==> src/rtl/codec_cfg_sched_pkg.sv <==
// Shared types, boot table and frame builder for the codec configuration scheduler.
package codec_cfg_pkg;

  typedef enum logic [2:0] {
    S_BOOT_ISSUE,
    S_BOOT_WAIT,
    S_IDLE,
    S_ISSUE,
    S_WAIT
  } state_t;

  localparam int unsigned N_BOOT = 10;

  // Each entry is {addr[6:0], data[8:0]}.
  localparam logic [15:0] BOOT_TABLE [N_BOOT] = '{
    {7'd0, 9'h097}, {7'd1, 9'h097}, {7'd2, 9'h079}, {7'd3, 9'h079}, {7'd4, 9'h015},
    {7'd5, 9'h000}, {7'd6, 9'h000}, {7'd7, 9'h042}, {7'd8, 9'h019}, {7'd9, 9'h001}
  };

  function automatic logic [23:0] build_frame(input logic [7:0] dev,
                                              input logic [6:0] addr,
                                              input logic [8:0] data);
    return {dev, addr, data};
  endfunction

endpackage

==> src/rtl/codec_cfg_sched_if.sv <==
// Requester and I2C frame-writer signals of the codec configuration scheduler.
interface codec_cfg_sched_if;
  logic        req_a;
  logic        req_b;
  logic [6:0]  addr_a;
  logic [6:0]  addr_b;
  logic [8:0]  data_a;
  logic [8:0]  data_b;
  logic        gnt_a;
  logic        gnt_b;
  logic        frm_start;
  logic [23:0] frm_data;
  logic        frm_busy;
  logic        frm_done;
  logic        frm_nack;

  modport slave (
    input  req_a, req_b, addr_a, addr_b, data_a, data_b, frm_busy, frm_done, frm_nack,
    output gnt_a, gnt_b, frm_start, frm_data
  );

  modport master (
    output req_a, req_b, addr_a, addr_b, data_a, data_b, frm_busy, frm_done, frm_nack,
    input  gnt_a, gnt_b, frm_start, frm_data
  );
endinterface

==> src/rtl/codec_cfg_sched_boot_rom.sv <==
// Combinational codec boot table lookup: index -> register address/data.
module codec_boot_rom
  import codec_cfg_pkg::*;
(
  input  logic [3:0] boot_idx,
  output logic [6:0] addr,
  output logic [8:0] data
);

  logic [15:0] entry;

  always_comb begin
    entry = '0;
    for (int unsigned i = 0; i < N_BOOT; i++) begin
      if (boot_idx == 4'(i)) entry = BOOT_TABLE[i];
    end
    addr = entry[15:9];
    data = entry[8:0];
  end

endmodule

==> src/rtl/codec_cfg_sched.sv <==
// Codec configuration scheduler: boot table replay, then round-robin sharing of
// the I2C frame writer between two requesters with bounded NACK retry.
module codec_cfg_sched
  import codec_cfg_pkg::*;
#(
  parameter logic [7:0]  DEV_ADDR  = 8'h34,
  parameter int unsigned MAX_RETRY = 3
) (
  input  logic              clk,
  input  logic              reset,
  codec_cfg_sched_if.slave  bus,
  output logic              boot_done,
  output logic              busy,
  output logic              err
);

  localparam int unsigned RW = (MAX_RETRY < 1) ? 1 : $clog2(MAX_RETRY + 1);

  state_t        state;
  logic [3:0]    boot_idx;
  logic [RW-1:0] retry_cnt;
  logic          last_b;
  logic          grant_a;
  logic [6:0]    rom_addr;
  logic [8:0]    rom_data;

  codec_boot_rom u_boot_rom (
    .boot_idx (boot_idx),
    .addr     (rom_addr),
    .data     (rom_data)
  );

  always_comb begin
    grant_a = bus.req_a && (!bus.req_b || last_b);
  end

  always_ff @(posedge clk or negedge reset) begin
    if (!reset) begin
      state         <= S_BOOT_ISSUE;
      boot_idx      <= '0;
      retry_cnt     <= '0;
      last_b        <= 1'b1;
      boot_done     <= 1'b0;
      busy          <= 1'b0;
      err           <= 1'b0;
      bus.gnt_a     <= 1'b0;
      bus.gnt_b     <= 1'b0;
      bus.frm_start <= 1'b0;
      bus.frm_data  <= '0;
    end else begin
      bus.gnt_a     <= 1'b0;
      bus.gnt_b     <= 1'b0;
      bus.frm_start <= 1'b0;
      case (state)
        S_BOOT_ISSUE: begin
          busy <= 1'b1;
          if (!bus.frm_busy) begin
            bus.frm_start <= 1'b1;
            bus.frm_data  <= build_frame(DEV_ADDR, rom_addr, rom_data);
            state         <= S_BOOT_WAIT;
          end
        end
        S_ISSUE: begin
          if (!bus.frm_busy) begin
            bus.frm_start <= 1'b1;
            state         <= S_WAIT;
          end
        end
        S_BOOT_WAIT, S_WAIT: begin
          if (bus.frm_done) begin
            if (bus.frm_nack && (retry_cnt < RW'(MAX_RETRY))) begin
              retry_cnt <= retry_cnt + RW'(1);
              state     <= (state == S_BOOT_WAIT) ? S_BOOT_ISSUE : S_ISSUE;
            end else begin
              // A frame dropped after its last retry advances exactly like a success.
              retry_cnt <= '0;
              if (bus.frm_nack) err <= 1'b1;
              if (state == S_WAIT) begin
                state <= S_IDLE;
                busy  <= 1'b0;
              end else if (boot_idx == 4'(N_BOOT - 1)) begin
                boot_done <= 1'b1;
                state     <= S_IDLE;
                busy      <= 1'b0;
              end else begin
                boot_idx <= boot_idx + 4'd1;
                state    <= S_BOOT_ISSUE;
              end
            end
          end
        end
        S_IDLE: begin
          if (boot_done && (bus.req_a || bus.req_b)) begin
            busy  <= 1'b1;
            state <= S_ISSUE;
            if (grant_a) begin
              bus.gnt_a    <= 1'b1;
              last_b       <= 1'b0;
              bus.frm_data <= build_frame(DEV_ADDR, bus.addr_a, bus.data_a);
            end else begin
              bus.gnt_b    <= 1'b1;
              last_b       <= 1'b1;
              bus.frm_data <= build_frame(DEV_ADDR, bus.addr_b, bus.data_b);
            end
          end
        end
        default: state <= S_IDLE;
      endcase
    end
  end

endmodule

==> src/flat_wrapper.sv <==
// flat-port wrapper written by rule: the top's interface ports become plain ports
module codec_cfg_sched_flat import codec_cfg_pkg::*;
#(
  parameter logic [7:0]  DEV_ADDR  = 8'h34,
  parameter int unsigned MAX_RETRY = 3
)
  (clk, reset, boot_done, busy, err, bus_req_a, bus_req_b, bus_addr_a, bus_addr_b, bus_data_a, bus_data_b, bus_frm_busy, bus_frm_done, bus_frm_nack, bus_gnt_a, bus_gnt_b, bus_frm_start, bus_frm_data);
  codec_cfg_sched_if bus_i ();
  input  logic clk;
  input  logic reset;
  output logic boot_done;
  output logic busy;
  output logic err;
  input wire logic [$bits(bus_i.req_a)-1:0] bus_req_a;
  input wire logic [$bits(bus_i.req_b)-1:0] bus_req_b;
  input wire logic [$bits(bus_i.addr_a)-1:0] bus_addr_a;
  input wire logic [$bits(bus_i.addr_b)-1:0] bus_addr_b;
  input wire logic [$bits(bus_i.data_a)-1:0] bus_data_a;
  input wire logic [$bits(bus_i.data_b)-1:0] bus_data_b;
  input wire logic [$bits(bus_i.frm_busy)-1:0] bus_frm_busy;
  input wire logic [$bits(bus_i.frm_done)-1:0] bus_frm_done;
  input wire logic [$bits(bus_i.frm_nack)-1:0] bus_frm_nack;
  output wire logic [$bits(bus_i.gnt_a)-1:0] bus_gnt_a;
  output wire logic [$bits(bus_i.gnt_b)-1:0] bus_gnt_b;
  output wire logic [$bits(bus_i.frm_start)-1:0] bus_frm_start;
  output wire logic [$bits(bus_i.frm_data)-1:0] bus_frm_data;
  assign bus_i.req_a = bus_req_a;
  assign bus_i.req_b = bus_req_b;
  assign bus_i.addr_a = bus_addr_a;
  assign bus_i.addr_b = bus_addr_b;
  assign bus_i.data_a = bus_data_a;
  assign bus_i.data_b = bus_data_b;
  assign bus_i.frm_busy = bus_frm_busy;
  assign bus_i.frm_done = bus_frm_done;
  assign bus_i.frm_nack = bus_frm_nack;
  assign bus_gnt_a = bus_i.gnt_a;
  assign bus_gnt_b = bus_i.gnt_b;
  assign bus_frm_start = bus_i.frm_start;
  assign bus_frm_data = bus_i.frm_data;
  codec_cfg_sched #(.DEV_ADDR(DEV_ADDR), .MAX_RETRY(MAX_RETRY)) u_core (.clk(clk), .reset(reset), .bus(bus_i), .boot_done(boot_done), .busy(busy), .err(err));
endmodule
==> config.mk <==
export PLATFORM = asap7
export DESIGN_NAME = codec_cfg_sched_flat
export DESIGN_NICKNAME = d
export VERILOG_FILES = /design/src/rtl/codec_cfg_sched_pkg.sv /design/src/rtl/codec_cfg_sched_if.sv /design/src/rtl/codec_cfg_sched_boot_rom.sv /design/src/rtl/codec_cfg_sched.sv /design/src/flat_wrapper.sv
export SDC_FILE = /design/constraint.sdc
export NUM_CORES = 1
export LEC_CHECK = 0
export ABC_AREA = 1
export ABC_CLOCK_PERIOD_IN_PS = 291
export BUFFER_PORTS_ARGS = -buffer_cell BUFx2_ASAP7_75t_R
export CAP_MARGIN = 10
export CORE_AREA = 1 1 10.8 11
export CORNER = TC
export DETAILED_ROUTE_END_ITERATION = 12
export DIE_AREA = 0 0 11.8 12
export GPL_TIMING_DRIVEN = 0
export HOLD_SLACK_MARGIN = 15.0
export SYNTH_ARGS = -nofsm -noshare
export SYNTH_HDL_FRONTEND = slang
export SYNTH_SLANG_ARGS = --single-unit
==> constraint.sdc <==
# times in ps, capacitances in fF
create_clock -name clk -period 291 [get_ports clk]
set_input_delay 29.1 -clock clk [delete_from_list [all_inputs] [get_ports clk]]
set_output_delay 29.1 -clock clk [all_outputs]
set_load 2 [all_outputs]
==> metrics list, run 1 <==
* First-pass GRT wire length: 1170 µm
* Cells after synthesis: 255
- Wire per inst: 1.47 µm
* Crit-path max FO: 10
- In this run the horizontal extent of the chip is 11.8 µm.
* Drt pass-1 iters: 3
- Pwr/cell area: 20500 mW/mm²
- CP bufs+invs: 4
- Floorplan die height: 12 µm
- Maximum operating frequency: 3.59 GHz
- The worst setup path is captured at a register.
- Number of H-tree levels: 2
- Setup TNS: 0 ps
* Number of top-level pins: 69
- Ranked by total cell area, the synthesized netlist is headed by DFFASRHQNx1, AOI21x1, NAND2x1, NOR2x1, OAI21x1.
* Largest net degree at the start of global routing: 34
- Across all register-to-register paths, the minimum setup slack is 12 ps.
- Leak pwr: 33.7 nW
- After synthesis the netlist holds a flip-flop and latch count of 33.
- The tool flagged a number of max-cap violations equal to 0.
* Hold slack: 14.2 ps
- Root buf cell: BUFx2
- After synthesis, the netlist uses 26 different library cells.
* Share of layout cells above drive strength 1: 0.436
* Slowest stage cell on the critical path: DFFASRHQNx1
- Across the VDD grid, the largest voltage drop is 5.28 mV.
- FP Rows: 36
- The worst pin sits at a relative slew slack of 0.528.
* Critical Setup Path Class: register to register
- Summed over all nets, the half-perimeter wirelength after detailed placement is 536 µm.
* Vias: 2609
- For the pin with the worst max-slew slack, the measured transition is 151 ps.
* Peak per-stage delay on the critical path: 70 ps
- Count of antenna-violating nets left after detailed routing: 0
- Commonest register cell after synthesis: DFFASRHQNx1
- Once placement completed, the tool counted placed cells totaling 426.
* Area leader, netlist: DFFASRHQNx1
- Summed over all layers, the global routing overflow is 0.
- Total global-route track usage: 0.0628
- The worst path needs 279 ps of the cycle, external delays included.
- Via/cell ratio: 5.38
- Final-stage net count: 451
- CP cell instances: AO21x1 > BUFx2 > INVx2 > BUFx3 > NAND2x1 > AO21x1 > BUFx2 > AOI21x1
- Final Hold Violating Endpoints: 0
- Cell family with the largest share of critical-path delay: buffers and inverters
- Routability congestion estimate: 0.536
- Setup repair after global routing left no endpoint under its margin.
- The average instance in the mapped netlist occupies 0.129 µm².
- Worst min path class: primary input to asynchronous set/reset pin
- Starting Density: 0.346
- Clock tree from TritonCTS: built
- Clock latency on the worst-skew pair: 53 ps
- The area growth from synthesis to layout is 39.9%.
- The total count of max-transition violations in the final report came to 0.
* Core outline area: 95.0 µm²
- Once layout is complete, the cells apart from fillers number 485.
- Setup violations remaining at the end of the flow were counted as 0.
- Nature of the critical path startpoint: register
* Number of warnings reported in the yosys synthesis log: 1
- Number of buffers added by the clock tree synthesis step: 5
* Clock transition at the register clock pins on the worst setup and hold paths after CTS: 33 ps
- For this run, the register share of the synthesized area comes to 0.381.
- Top-count cell post-synth: INVx1
* Diodes inserted: 0
* Via count of the first global-routing pass: 2611
- In the finished design, the share of the clock period the worst path needs comes to 0.957.
* Worst-case clock buffer depth: 2
- The flow ran to the end, and the final reports show no timing, DRC or antenna violations.
- STA puts the critical path data required time at 327 ps.
- Area of the mapped netlist: 32.8 µm²
- Ranked by instance count, the synthesized netlist is headed by INVx1, DFFASRHQNx1, NAND2x1.
- Data arrives at the worst endpoint at 315 ps.
* Fraction of registers with async set or reset after synthesis: 1.00
- The die covers 142 µm².
* Wirelength, routed: 711 µm
* PortBufs: 63
- The detailed router finished its first iteration with 61 violations.
- Clock sink count: 33
- The share of synthesized area in the top cell type comes to 0.381.
- Across the routed clock network, the largest skew measured is 4.96 ps.
- After detailed routing, the number of remaining DRC violations is 0.
flip-flops by register name (all words and copies together) (netlist names), 2 cells and up:
signal and cells:
u_core.retry_cnt 2, u_core.state 3, u_core.boot_idx 4, u_core.bus.frm_data 17
report_power, final:
part / switching, mW / internal (mW)
Sequential: 0.0405 / 0.206
Combinational: 0.332 / 0.263
Clock: 0.0475 / 0.0547
Total: 0.420 / 0.523
cells by family (layout without fill, tap and decap cells):
family	count (synthesis)	in the layout	share of synthesized area
AND/OR/NAND/NOR	81	81	0.226
buffers and inverters	58	180	0.103
AO/OA/AOI/OAI	76	76	0.264
other	2	38	0.00266
adder cells (fa/ha/maj)	2	2	0.00799
XOR/XNOR	3	3	0.0147
flip-flops	33	33	0.381
path summary, 6_finish.rpt:
path,startpoint,to,cells after the start
setup / recovery,u_core.last_b$_DFFE_PN1P_,u_core.bus.frm_data[12]$_DFFE_PN0P_,8
hold / removal,reset,u_core.bus.frm_data[7]$_DFFE_PN0P_,2
setup reg to reg,u_core.last_b$_DFFE_PN1P_,u_core.bus.frm_data[12]$_DFFE_PN0P_,8
hold reg to reg,u_core.bus.frm_data[20]$_DFFE_PN0P_,u_core.bus.frm_data[20]$_DFFE_PN0P_,1
max in group asynchronous,reset,u_core.last_b$_DFFE_PN1P_,2
min in group clk,bus_data_b[0],u_core.bus.frm_data[0]$_DFFE_PN0P_,4
layout by cell type (no fill, tap or decap), drive strengths merged:
cell type	synthesis	routed
MAJ	2	2
NAND2	30	30
INV	42	42
OA21	11	11
AOI22	6	6
OAI21	18	18
TIEHI	1	33
OA211	1	1
TIELO	1	5
AND3	7	7
AOI21	25	25
AO21	11	11
OAI22	4	4
DFFASRHQN	33	33
OR2	1	1
NAND3	2	2
AND2	16	16
BUF	16	138
XOR2	3	3
NOR2	24	24
AND4	1	1
metrics by stage:
stage | instance area (µm²) | total power [mW] | setup slack (ps) | util
after floorplan | 34.4 | 0.712 | 23.7 | -
after global placement | 41.1 | 0.806 | 0.428 | 0.433
after detailed placement | 41.1 | 0.809 | -0.105 | 0.433
after CTS | 45.4 | 0.933 | 1.68 | 0.478
after global routing | 45.9 | 0.986 | 0.385 | 0.484
final | 45.9 | 0.943 | 12.4 | 0.484
cell type report:
cell class | count | area [µm²]
repair buffers | 114 | 8.38
well taps | 72 | 2.10
fillers | 511 | 49.1
plain buffers | 16 | 1.49
tie cells | 38 | 1.66
clock buffers | 8 | 0.919
inverters | 42 | 1.92
multi-input cells | 162 | 17.0
flip-flops and latches | 33 | 12.5
metal layers:
layer | wire [µm] | track usage
M4 | 65 | 0.0235
M5 | 42 | 0.0271
M7 | 0 | 0
M3 | 333 | 0.123
M2 | 271 | 0.134
M6 | 0 | 0
worst reg2reg max path: cells and delay by family, from the launching register on:
kind            cells  stage delay (ps)
compound gates      3               60
buf+inv             4              118
flops               1               70
simple gates        1               14
what timing repair did:
| action | in CTS | in global routing |
|---|---|---|
| cloned | 0 | 0 |
| resized for setup | 0 | 3 |
| setup endpoints to repair | 1 | 6 |
| pin swaps | 0 | 2 |
| hold buffers | 45 | 1 |
| setup buffers | 1 | 4 |
| endpoints found under the hold margin | 51 | 1 |
Power figures use the tool's default switching activity.
==> run 2: changes to the inputs <==
--- a/config.mk
+++ b/config.mk
@@ -9,10 +9,10 @@
 export ABC_CLOCK_PERIOD_IN_PS = 291
 export BUFFER_PORTS_ARGS = -buffer_cell BUFx2_ASAP7_75t_R
 export CAP_MARGIN = 10
-export CORE_AREA = 1 1 10.8 11
+export CORE_AREA = 1 1 14.8 8.2
 export CORNER = TC
 export DETAILED_ROUTE_END_ITERATION = 12
-export DIE_AREA = 0 0 11.8 12
+export DIE_AREA = 0 0 15.8 9.2
 export GPL_TIMING_DRIVEN = 0
 export HOLD_SLACK_MARGIN = 15.0
 export SYNTH_ARGS = -nofsm -noshare
==> run 2 against run 1 <==
Total power down 0.15%. Cell area decreased by 1.8%. Combinational power fell by 2%. First-iteration DRC count rose by 8.2%. Count of clock-buffer cells in the layout unchanged. Via count rose by 2.6%. Final cell count down 4.7%. Maximum frequency shrank 1.0%. Clock skew is 2.1 ps lower. Utilization fell by 1.7 points. Largest cell class unchanged. Highest routed layer unchanged.
==> metrics list, run 2 (same netlist as run 1, synthesis figures left out) <==
* Run status: finished, final reports clean
- CP startpoint: u_core.state[2]$_DFFE_PN0P_
* Leak pwr: 33.4 nW (-0.84%)
- The site row count was 26 (-28%).
* Post-route DRC violation count: 0 (unchanged)
- The total length of routed M4 wires was 78 µm (+20%).
- Last element of the critical path: u_core.bus.frm_data[10]$_DFFE_PN0P_
- The tightest min-delay check is of the primary input to register type.
- The proportion of total power due to net switching came to 0.448 (+0.00260).
* Via/cell ratio: 5.79 (+7.7%)
- The placeable core region was 96.7 µm² (+1.7%).
* Layout overhead on the synthesized area: 37.4%
* Die ar.: 145 µm² (+2.7%)
- Final-stage net count: 448 (-0.67%)
- The internal power of the cells is 0.520 mW (-0.62%).
- The largest fanout on the critical path came to 10 (unchanged).
* Overflow left after global routing: 0 (unchanged)
- The part of the total power dissipated in sequential elements came to 0.265 (+0.004).
- Vias: 2676 (+2.6%)
- The library cell used most frequently in the layout, excluding fill and tap cells, is BUFx2.
* Initial detailed-routing violation count: 66 (+8.2%)
- The width of the chip was 15.8 µm (+34%).
- The number of global-route vias before repair came to 2497 (-4.4%).
- Register with the highest flop count: u_core.bus.frm_data
* First-pass GRT wire length: 1200 µm (+2.6%)
- Largest net degree at the start of global routing: 33 (-2.9%)
- The number of iterations in the first detailed-routing pass is 2 (-1).
* Crit path capture type: register
- Register-to-register setup slack: 10 ps (-3 ps)
- The total routing usage reported by global routing was 0.0648 (+0.00208).
* Flip-flop count of the largest register, all copies and words added: 17 (unchanged)
- Psw: 0.422 mW (+0.43%)
* Routability congestion estimate: 0.549 (+2.5%)
- Floorplan die height: 9.20 µm (-23%)
- Minimum clock period after layout: 281 ps (+2.84 ps)
- Number of cells after detailed placement: 406 (-4.7%)
- The power per standard cell area came to 20900 mW/mm² (+1.7%).
* Wire per inst: 1.61 µm (+9.9%)
- R2R Path End: u_core.bus.frm_data[10]$_DFFE_PN0P_
* Max-Cap Viols: 0 (unchanged)
- The detailed-routed wire length on M3 was 278 µm (-17%).
- The maximum vdd drop was 4.37 mV (-17%).
* Critical Setup Path Class: register to register
* Final std cells w/o fill: 462 (-4.7%)
- The utilization of the core after routing is 0.467 (-0.0169).
* Worst-case clock buffer depth: 2 (unchanged)
* Clock sink count: 33 (unchanged)
- The cell sitting at the root of the clock tree is a BUFx4.
- The data required time of the critical path came to 328 ps (about the same).
- Share of layout cells above drive strength 1: 0.432 (-0.00413)
- The detailed-route wire length came to 744 µm (+4.6%).
- The achievable clock frequency was 3.55 GHz (-1.0%).
* Count of antenna-violating nets left after detailed routing: 0 (unchanged)
* Arrival time of data at the critical path endpoint: 319 ps (+4 ps)
- Count of cells along the worst hold path: 4
- The share of power burned in the clock network was 0.117 (+0.009).
- Setup repair after global routing missed its margin: true
* Relative slew slack: 0.518 (-0.00992)
* Starting Density: 0.340 (-0.00594)
- TritonCTS built the clock tree.
- The top cell types in the final layout, fill and taps aside, are BUFx2, INVx1, DFFASRHQNx1, TIEHIx1, NAND2x1.
- The pin slew with the least headroom to its limit is 154 ps (+3.17 ps).
* Number of top-level pins: 69 (unchanged)
- The count of inserted antenna diode cells was 0 (unchanged).
* Ratio of final minimum period to clock period: 0.967 (+0.00977)
- The setup violation total in the final timing report was 0 (unchanged).
- STA classifies the critical path startpoint as a register.
* Final Hold Violating Endpoints: 0 (unchanged)
- PortBufs: 63 (unchanged)
- The largest registers in the layout are u_core.bus.frm_data (17), u_core.boot_idx (4), u_core.state (3).
* Number of buffers added by the clock tree synthesis step: 5 (unchanged)
* Number of H-tree levels: 2 (unchanged)
- The clock transition time at the flip-flop clock pins of the worst setup and hold paths is 21 ps (-12 ps).
- The startpoint identified for the worst register-to-register timing path is u_core.state[2]$_DFFE_PN0P_.
* Number of pins exceeding their max-slew limit in the final report: 0 (unchanged)
- The clock insertion delay at the later pin of the skew report was 55 ps (+3 ps).
- Combinational share of power: 0.618 (-0.012)
- The wire length the detailed router placed on M2 is 353 µm (+30%).
- The detailed placer's ending HPWL was 564 µm (+5.2%).
- The worst clock skew is 2.85 ps (-2.11 ps).
* Depth of the worst register-to-register path: 8 (unchanged)
==> run 2: stage by stage <==
step	power (mW)	hold WS, ps	area [µm²]	setup WS [ps]	setup TNS [ps]
final	0.941	15.8	45.1	9.58	0
after global routing	0.984	15.2	45.1	-3.15	-7.65
after CTS	0.942	15.2	44.8	2.24	0
after detailed placement	0.813	47.1	40.5	-2.58	-4.93
after global placement	0.810	46.9	40.5	-1.71	-1.94
after floorplan	0.712	2.43	34.4	23.7	0
==> run 2: critical path, cell delays in order (launching register included) <==
cell,delay (ps)
DFFASRHQNx1,76
BUFx3,28
AND3x1,28
BUFx6f,25
NAND2x2,15
NAND2x2,25
BUFx6f,30
NOR2x1,15
AOI22x1,15
==> run 2: routing by layer <==
| metal | track usage | part of all wire |
|---|---|---|
| M5 | 0.0203 | 0.044 |
| M2 | 0.178 | 0.47 |
| M4 | 0.0273 | 0.10 |
| M7 | 0 | 0 |
| M3 | 0.0961 | 0.37 |
| M6 | 0 | 0 |
==> run 2: power groups by stage <==
stage,Sequential [mW],Combinational (mW),Clock (mW)
after CTS,0.249,0.580,0.113
after global placement,0.253,0.557,0
final,0.249,0.582,0.110
after floorplan,0.247,0.465,0
after detailed placement,0.253,0.560,0
after global routing,0.253,0.614,0.117
==> run 2: worst min-delay path by stage <==
stage | from | end
after global routing | bus_frm_busy | u_core.bus.frm_start$_DFF_PN0_
final | bus_frm_busy | u_core.bus.frm_start$_DFF_PN0_
after global placement | bus_frm_busy | u_core.bus.frm_start$_DFF_PN0_
after detailed placement | bus_frm_busy | u_core.bus.frm_start$_DFF_PN0_
after CTS | bus_frm_busy | u_core.bus.frm_start$_DFF_PN0_
after floorplan | reset | u_core.last_b$_DFFE_PN1P_
==> run 2: repair_timing <==
item / CTS / global route
setup buffers: 0 / 2
hold buffers: 45 / 1
endpoints found under the hold margin: 50 / 1
setup endpoints to repair: 0 / 6
gates resized for setup: 0 / 2
==> run 2: layout make-up <==
type / count / area, µm²
tie: 38 / 1.66
multi-input combinational: 162 / 16.9
fill: 537 / 51.6
tap: 52 / 1.52
sequential: 33 / 12.5
timing repair buffer: 111 / 8.12
inverter: 42 / 1.94
buffer: 16 / 1.47
clock buffer: 8 / 0.991
==> run 3: changes to the inputs <==
--- a/config.mk
+++ b/config.mk
@@ -11,10 +11,12 @@
 export CAP_MARGIN = 10
 export CORE_AREA = 1 1 14.8 8.2
 export CORNER = TC
+export CTS_CLUSTER_DIAMETER = 5
 export DETAILED_ROUTE_END_ITERATION = 12
 export DIE_AREA = 0 0 15.8 9.2
 export GPL_TIMING_DRIVEN = 0
-export HOLD_SLACK_MARGIN = 15.0
+export HOLD_SLACK_MARGIN = 8.0
+export SETUP_SLACK_MARGIN = 30.0
 export SYNTH_ARGS = -nofsm -noshare
 export SYNTH_HDL_FRONTEND = slang
 export SYNTH_SLANG_ARGS = --single-unit
==> run 3 against run 2 <==
Worst setup slack better by 26 ps. Clock power is 18% lower. Final cell count is 4.1% lower. Sequential share of layout area increased by 0.49 points. Highest routed layer unchanged.
==> metrics list, run 3 (same netlist as run 1, synthesis figures left out) <==
* Number of cells after detailed placement: 406 (unchanged)
- The final instance area is 44.3 µm² (-1.7%).
- Worst min path class: primary input to register
- The number of global-route vias before repair is 2422 (-3.0%).
* Area of combinational cells with multiple inputs: 17.3 µm² (+2.4%)
- Share of layout cells above drive strength 1: 0.422 (-0.00971)
- The critical path goes through OAI21x1 > AND4x1 > NAND2x1 > XOR2x2.
- The root buffer cell chosen for the clock tree is BUFx4.
- PortBufs: 63 (unchanged)
* Minimum clock period after layout: 256 ps (-25.9 ps)
- The DRC violation count after routing was 0 (unchanged).
* Register with the highest flop count: u_core.bus.frm_data
- Setup TNS: 0 ps (unchanged)
- Relative slew slack: 0.530 (+0.0117)
- Number of pins exceeding their max-slew limit in the final report: 0 (unchanged)
* Core outline area: 96.7 µm² (unchanged)
- Clock tree from TritonCTS: built
- The static leakage power was 32.7 nW (-2.0%).
- The slowest stage of the critical path is the DFFASRHQNx1 cell.
- Max-Cap Viols: 0 (unchanged)
- The final-report hold violation count is 0 (unchanged).
* Setup repair after global routing missed its margin: true
* Clock latency on the worst-skew pair: 55 ps (about the same)
- Register-to-register setup slack: 35 ps (+26 ps)
* Vias: 2632 (-1.6%)
- The top cell types in the final layout, fill and taps aside, are BUFx2, INVx1, DFFASRHQNx1, TIEHIx1, AOI21x1.
- Final setup violating endpoints: 0 (unchanged)
* Clock transition at the register clock pins on the worst setup and hold paths after CTS: 20 ps (about the same)
- Count of fill cells added during filler insertion: 516 (-3.9%)
* Post-detailed-placement cell area: 40.6 µm² (+0.32%)
* Most common library cell in the layout ignoring fill and taps: BUFx2
- Final-stage net count: 430 (-4.0%)
- Die W: 15.8 µm (unchanged)
- Run status: finished, final reports clean
- CP startpoint: u_core.retry_cnt[1]$_DFFE_PN0P_
- Clock sink count: 33 (unchanged)
- The average wire length per cell after detail routing came to 1.70 µm (+5.4%).
- The chip height came to 9.20 µm (unchanged).
- The worst endpoint data arrival time came to 294 ps (-25 ps).
- Power consumption: 0.976 mW (+3.7%)
- The number of nets still failing antenna checks after routing is 0 (unchanged).
- The count of placed standard cells in the final layout, fillers left out is 443 (-4.1%).
* Layout overhead on the synthesized area: 35.0%
- Pwr/cell area: 22000 mW/mm² (+5.5%)
* Number of buffers added by the clock tree synthesis step: 5 (unchanged)
- Registers with the most flip-flops: u_core.bus.frm_data (17), u_core.boot_idx (4), u_core.state (3)
- Drt pass-1 iters: 3 (+1)
- Worst clock skew: 2.91 ps (+0.0603 ps)
* Maximum resistive drop on vdd: 4.34 mV (-0.58%)
* Maximum operating frequency: 3.91 GHz (+10%)
- The site row count is 26 (unchanged).
- Number of top-level pins: 69 (unchanged)
- The H-tree depth was 2 (unchanged).
* Post-DP HPWL: 573 µm (+1.6%)
* Starting Density: 0.340 (unchanged)
- The pin slew with the least headroom to its limit was 151 ps (-3.73 ps).
- The maximum number of pins on one net before global-route repair is 34 (+3.0%).
* Die ar.: 145 µm² (unchanged)
* Combined flip-flop and latch cell area: 12.5 µm² (unchanged)
- Data required time of the critical path: 329 ps (about the same)
* Overflow left after global routing: 0 (unchanged)
- Routability congestion estimate: 0.545 (-0.73%)
- Critical Setup Path Class: register to register
- The wire length of the first global-routing pass was 1200 µm (about the same).
- Crit path capture type: register
- Total global-route track usage: 0.0649 (+0.0000875)
- Wirelength, routed: 752 µm (+1.1%)
* Nature of the critical path startpoint: register
- The count of inserted antenna diode cells is 0 (unchanged).
- Min-Delay Startpoint: bus_addr_b[5]
- The startpoint identified for the worst register-to-register timing path is u_core.retry_cnt[1]$_DFFE_PN0P_.
- Initial detailed-routing violation count: 27 (-59%)
- The flip-flop count of the largest register, all copies and words added came to 17 (unchanged).
- The share of the cycle needed by the critical path after routing was 0.878 (-0.0890).
- Crit-path max FO: 5 (-5)
- Worst-case clock buffer depth: 2 (unchanged)
- The critical path's largest stage delay was 76 ps (about the same).
* Via/cell ratio: 5.94 (+2.6%)
run 3: what timing repair did:
item	CTS	global route
endpoints found under the setup margin	23	24
cloned	1	0
pin swaps	2	5
endpoints found under the hold margin	43	0
setup buffers	9	7
gates resized for setup	2	11
hold buffers	13	0
run 3: through the flow:
stage / hold WS (ps) / setup slack, ps / util
floorplan: 2.43 / 32.7 / -
global placement: 45.3 / 11.2 / 0.421
detailed placement: 45.1 / 9.91 / 0.421
CTS: 9.25 / 28.7 / 0.447
global route: 8.36 / 28.6 / 0.459
finish: 11.3 / 35.5 / 0.459
run 3: final cells by class:
class / instances / share of cell area
multi-input cells: 162 / 0.390
flip-flops and latches: 33 / 0.282
repair buffers: 93 / 0.160
inverters: 42 / 0.0444
tie cells: 38 / 0.0375
plain buffers: 16 / 0.0342
well taps: 52 / 0.0342
clock buffers: 7 / 0.0171
run 3: power by group:
part | internal (mW) | switching (mW)
Sequential | 0.207 | 0.0352
Clock | 0.0459 | 0.0441
Combinational | 0.284 | 0.360
Total | 0.536 | 0.440
run 3: worst max-delay path, delay by kind of cell (launching register included):
family,cells,cell delay (ps)
and+or+nand+nor,2,81
DFF,1,76
xor gates and xnor gates,1,38
AOI/OAI and AO/OA,1,43
run 3: final timing paths:
path,to,depth (start not counted)
max,u_core.boot_idx[0]$_DFFE_PN0P_,4
min,u_core.bus.frm_data[14]$_DFFE_PN0P_,4
min in group asynchronous,u_core.err$_DFFE_PN0P_,2
min reg2reg,u_core.bus.frm_data[20]$_DFFE_PN0P_,1
max reg2reg,u_core.boot_idx[0]$_DFFE_PN0P_,4
max in group asynchronous,u_core.last_b$_DFFE_PN1P_,2
run 3: metal layers:
metal | track usage | wire length [µm] | part of all wire | up-vias
M1 | - | - | - | 1037
M2 | 0.177 | 354 | 0.47 | 1392
M3 | 0.0986 | 288 | 0.38 | 162
M4 | 0.0273 | 82 | 0.11 | 41
M5 | 0.0185 | 27 | 0.036 | 0
M6 | 0 | 0 | 0 | 0
M7 | 0 | 0 | 0 | -
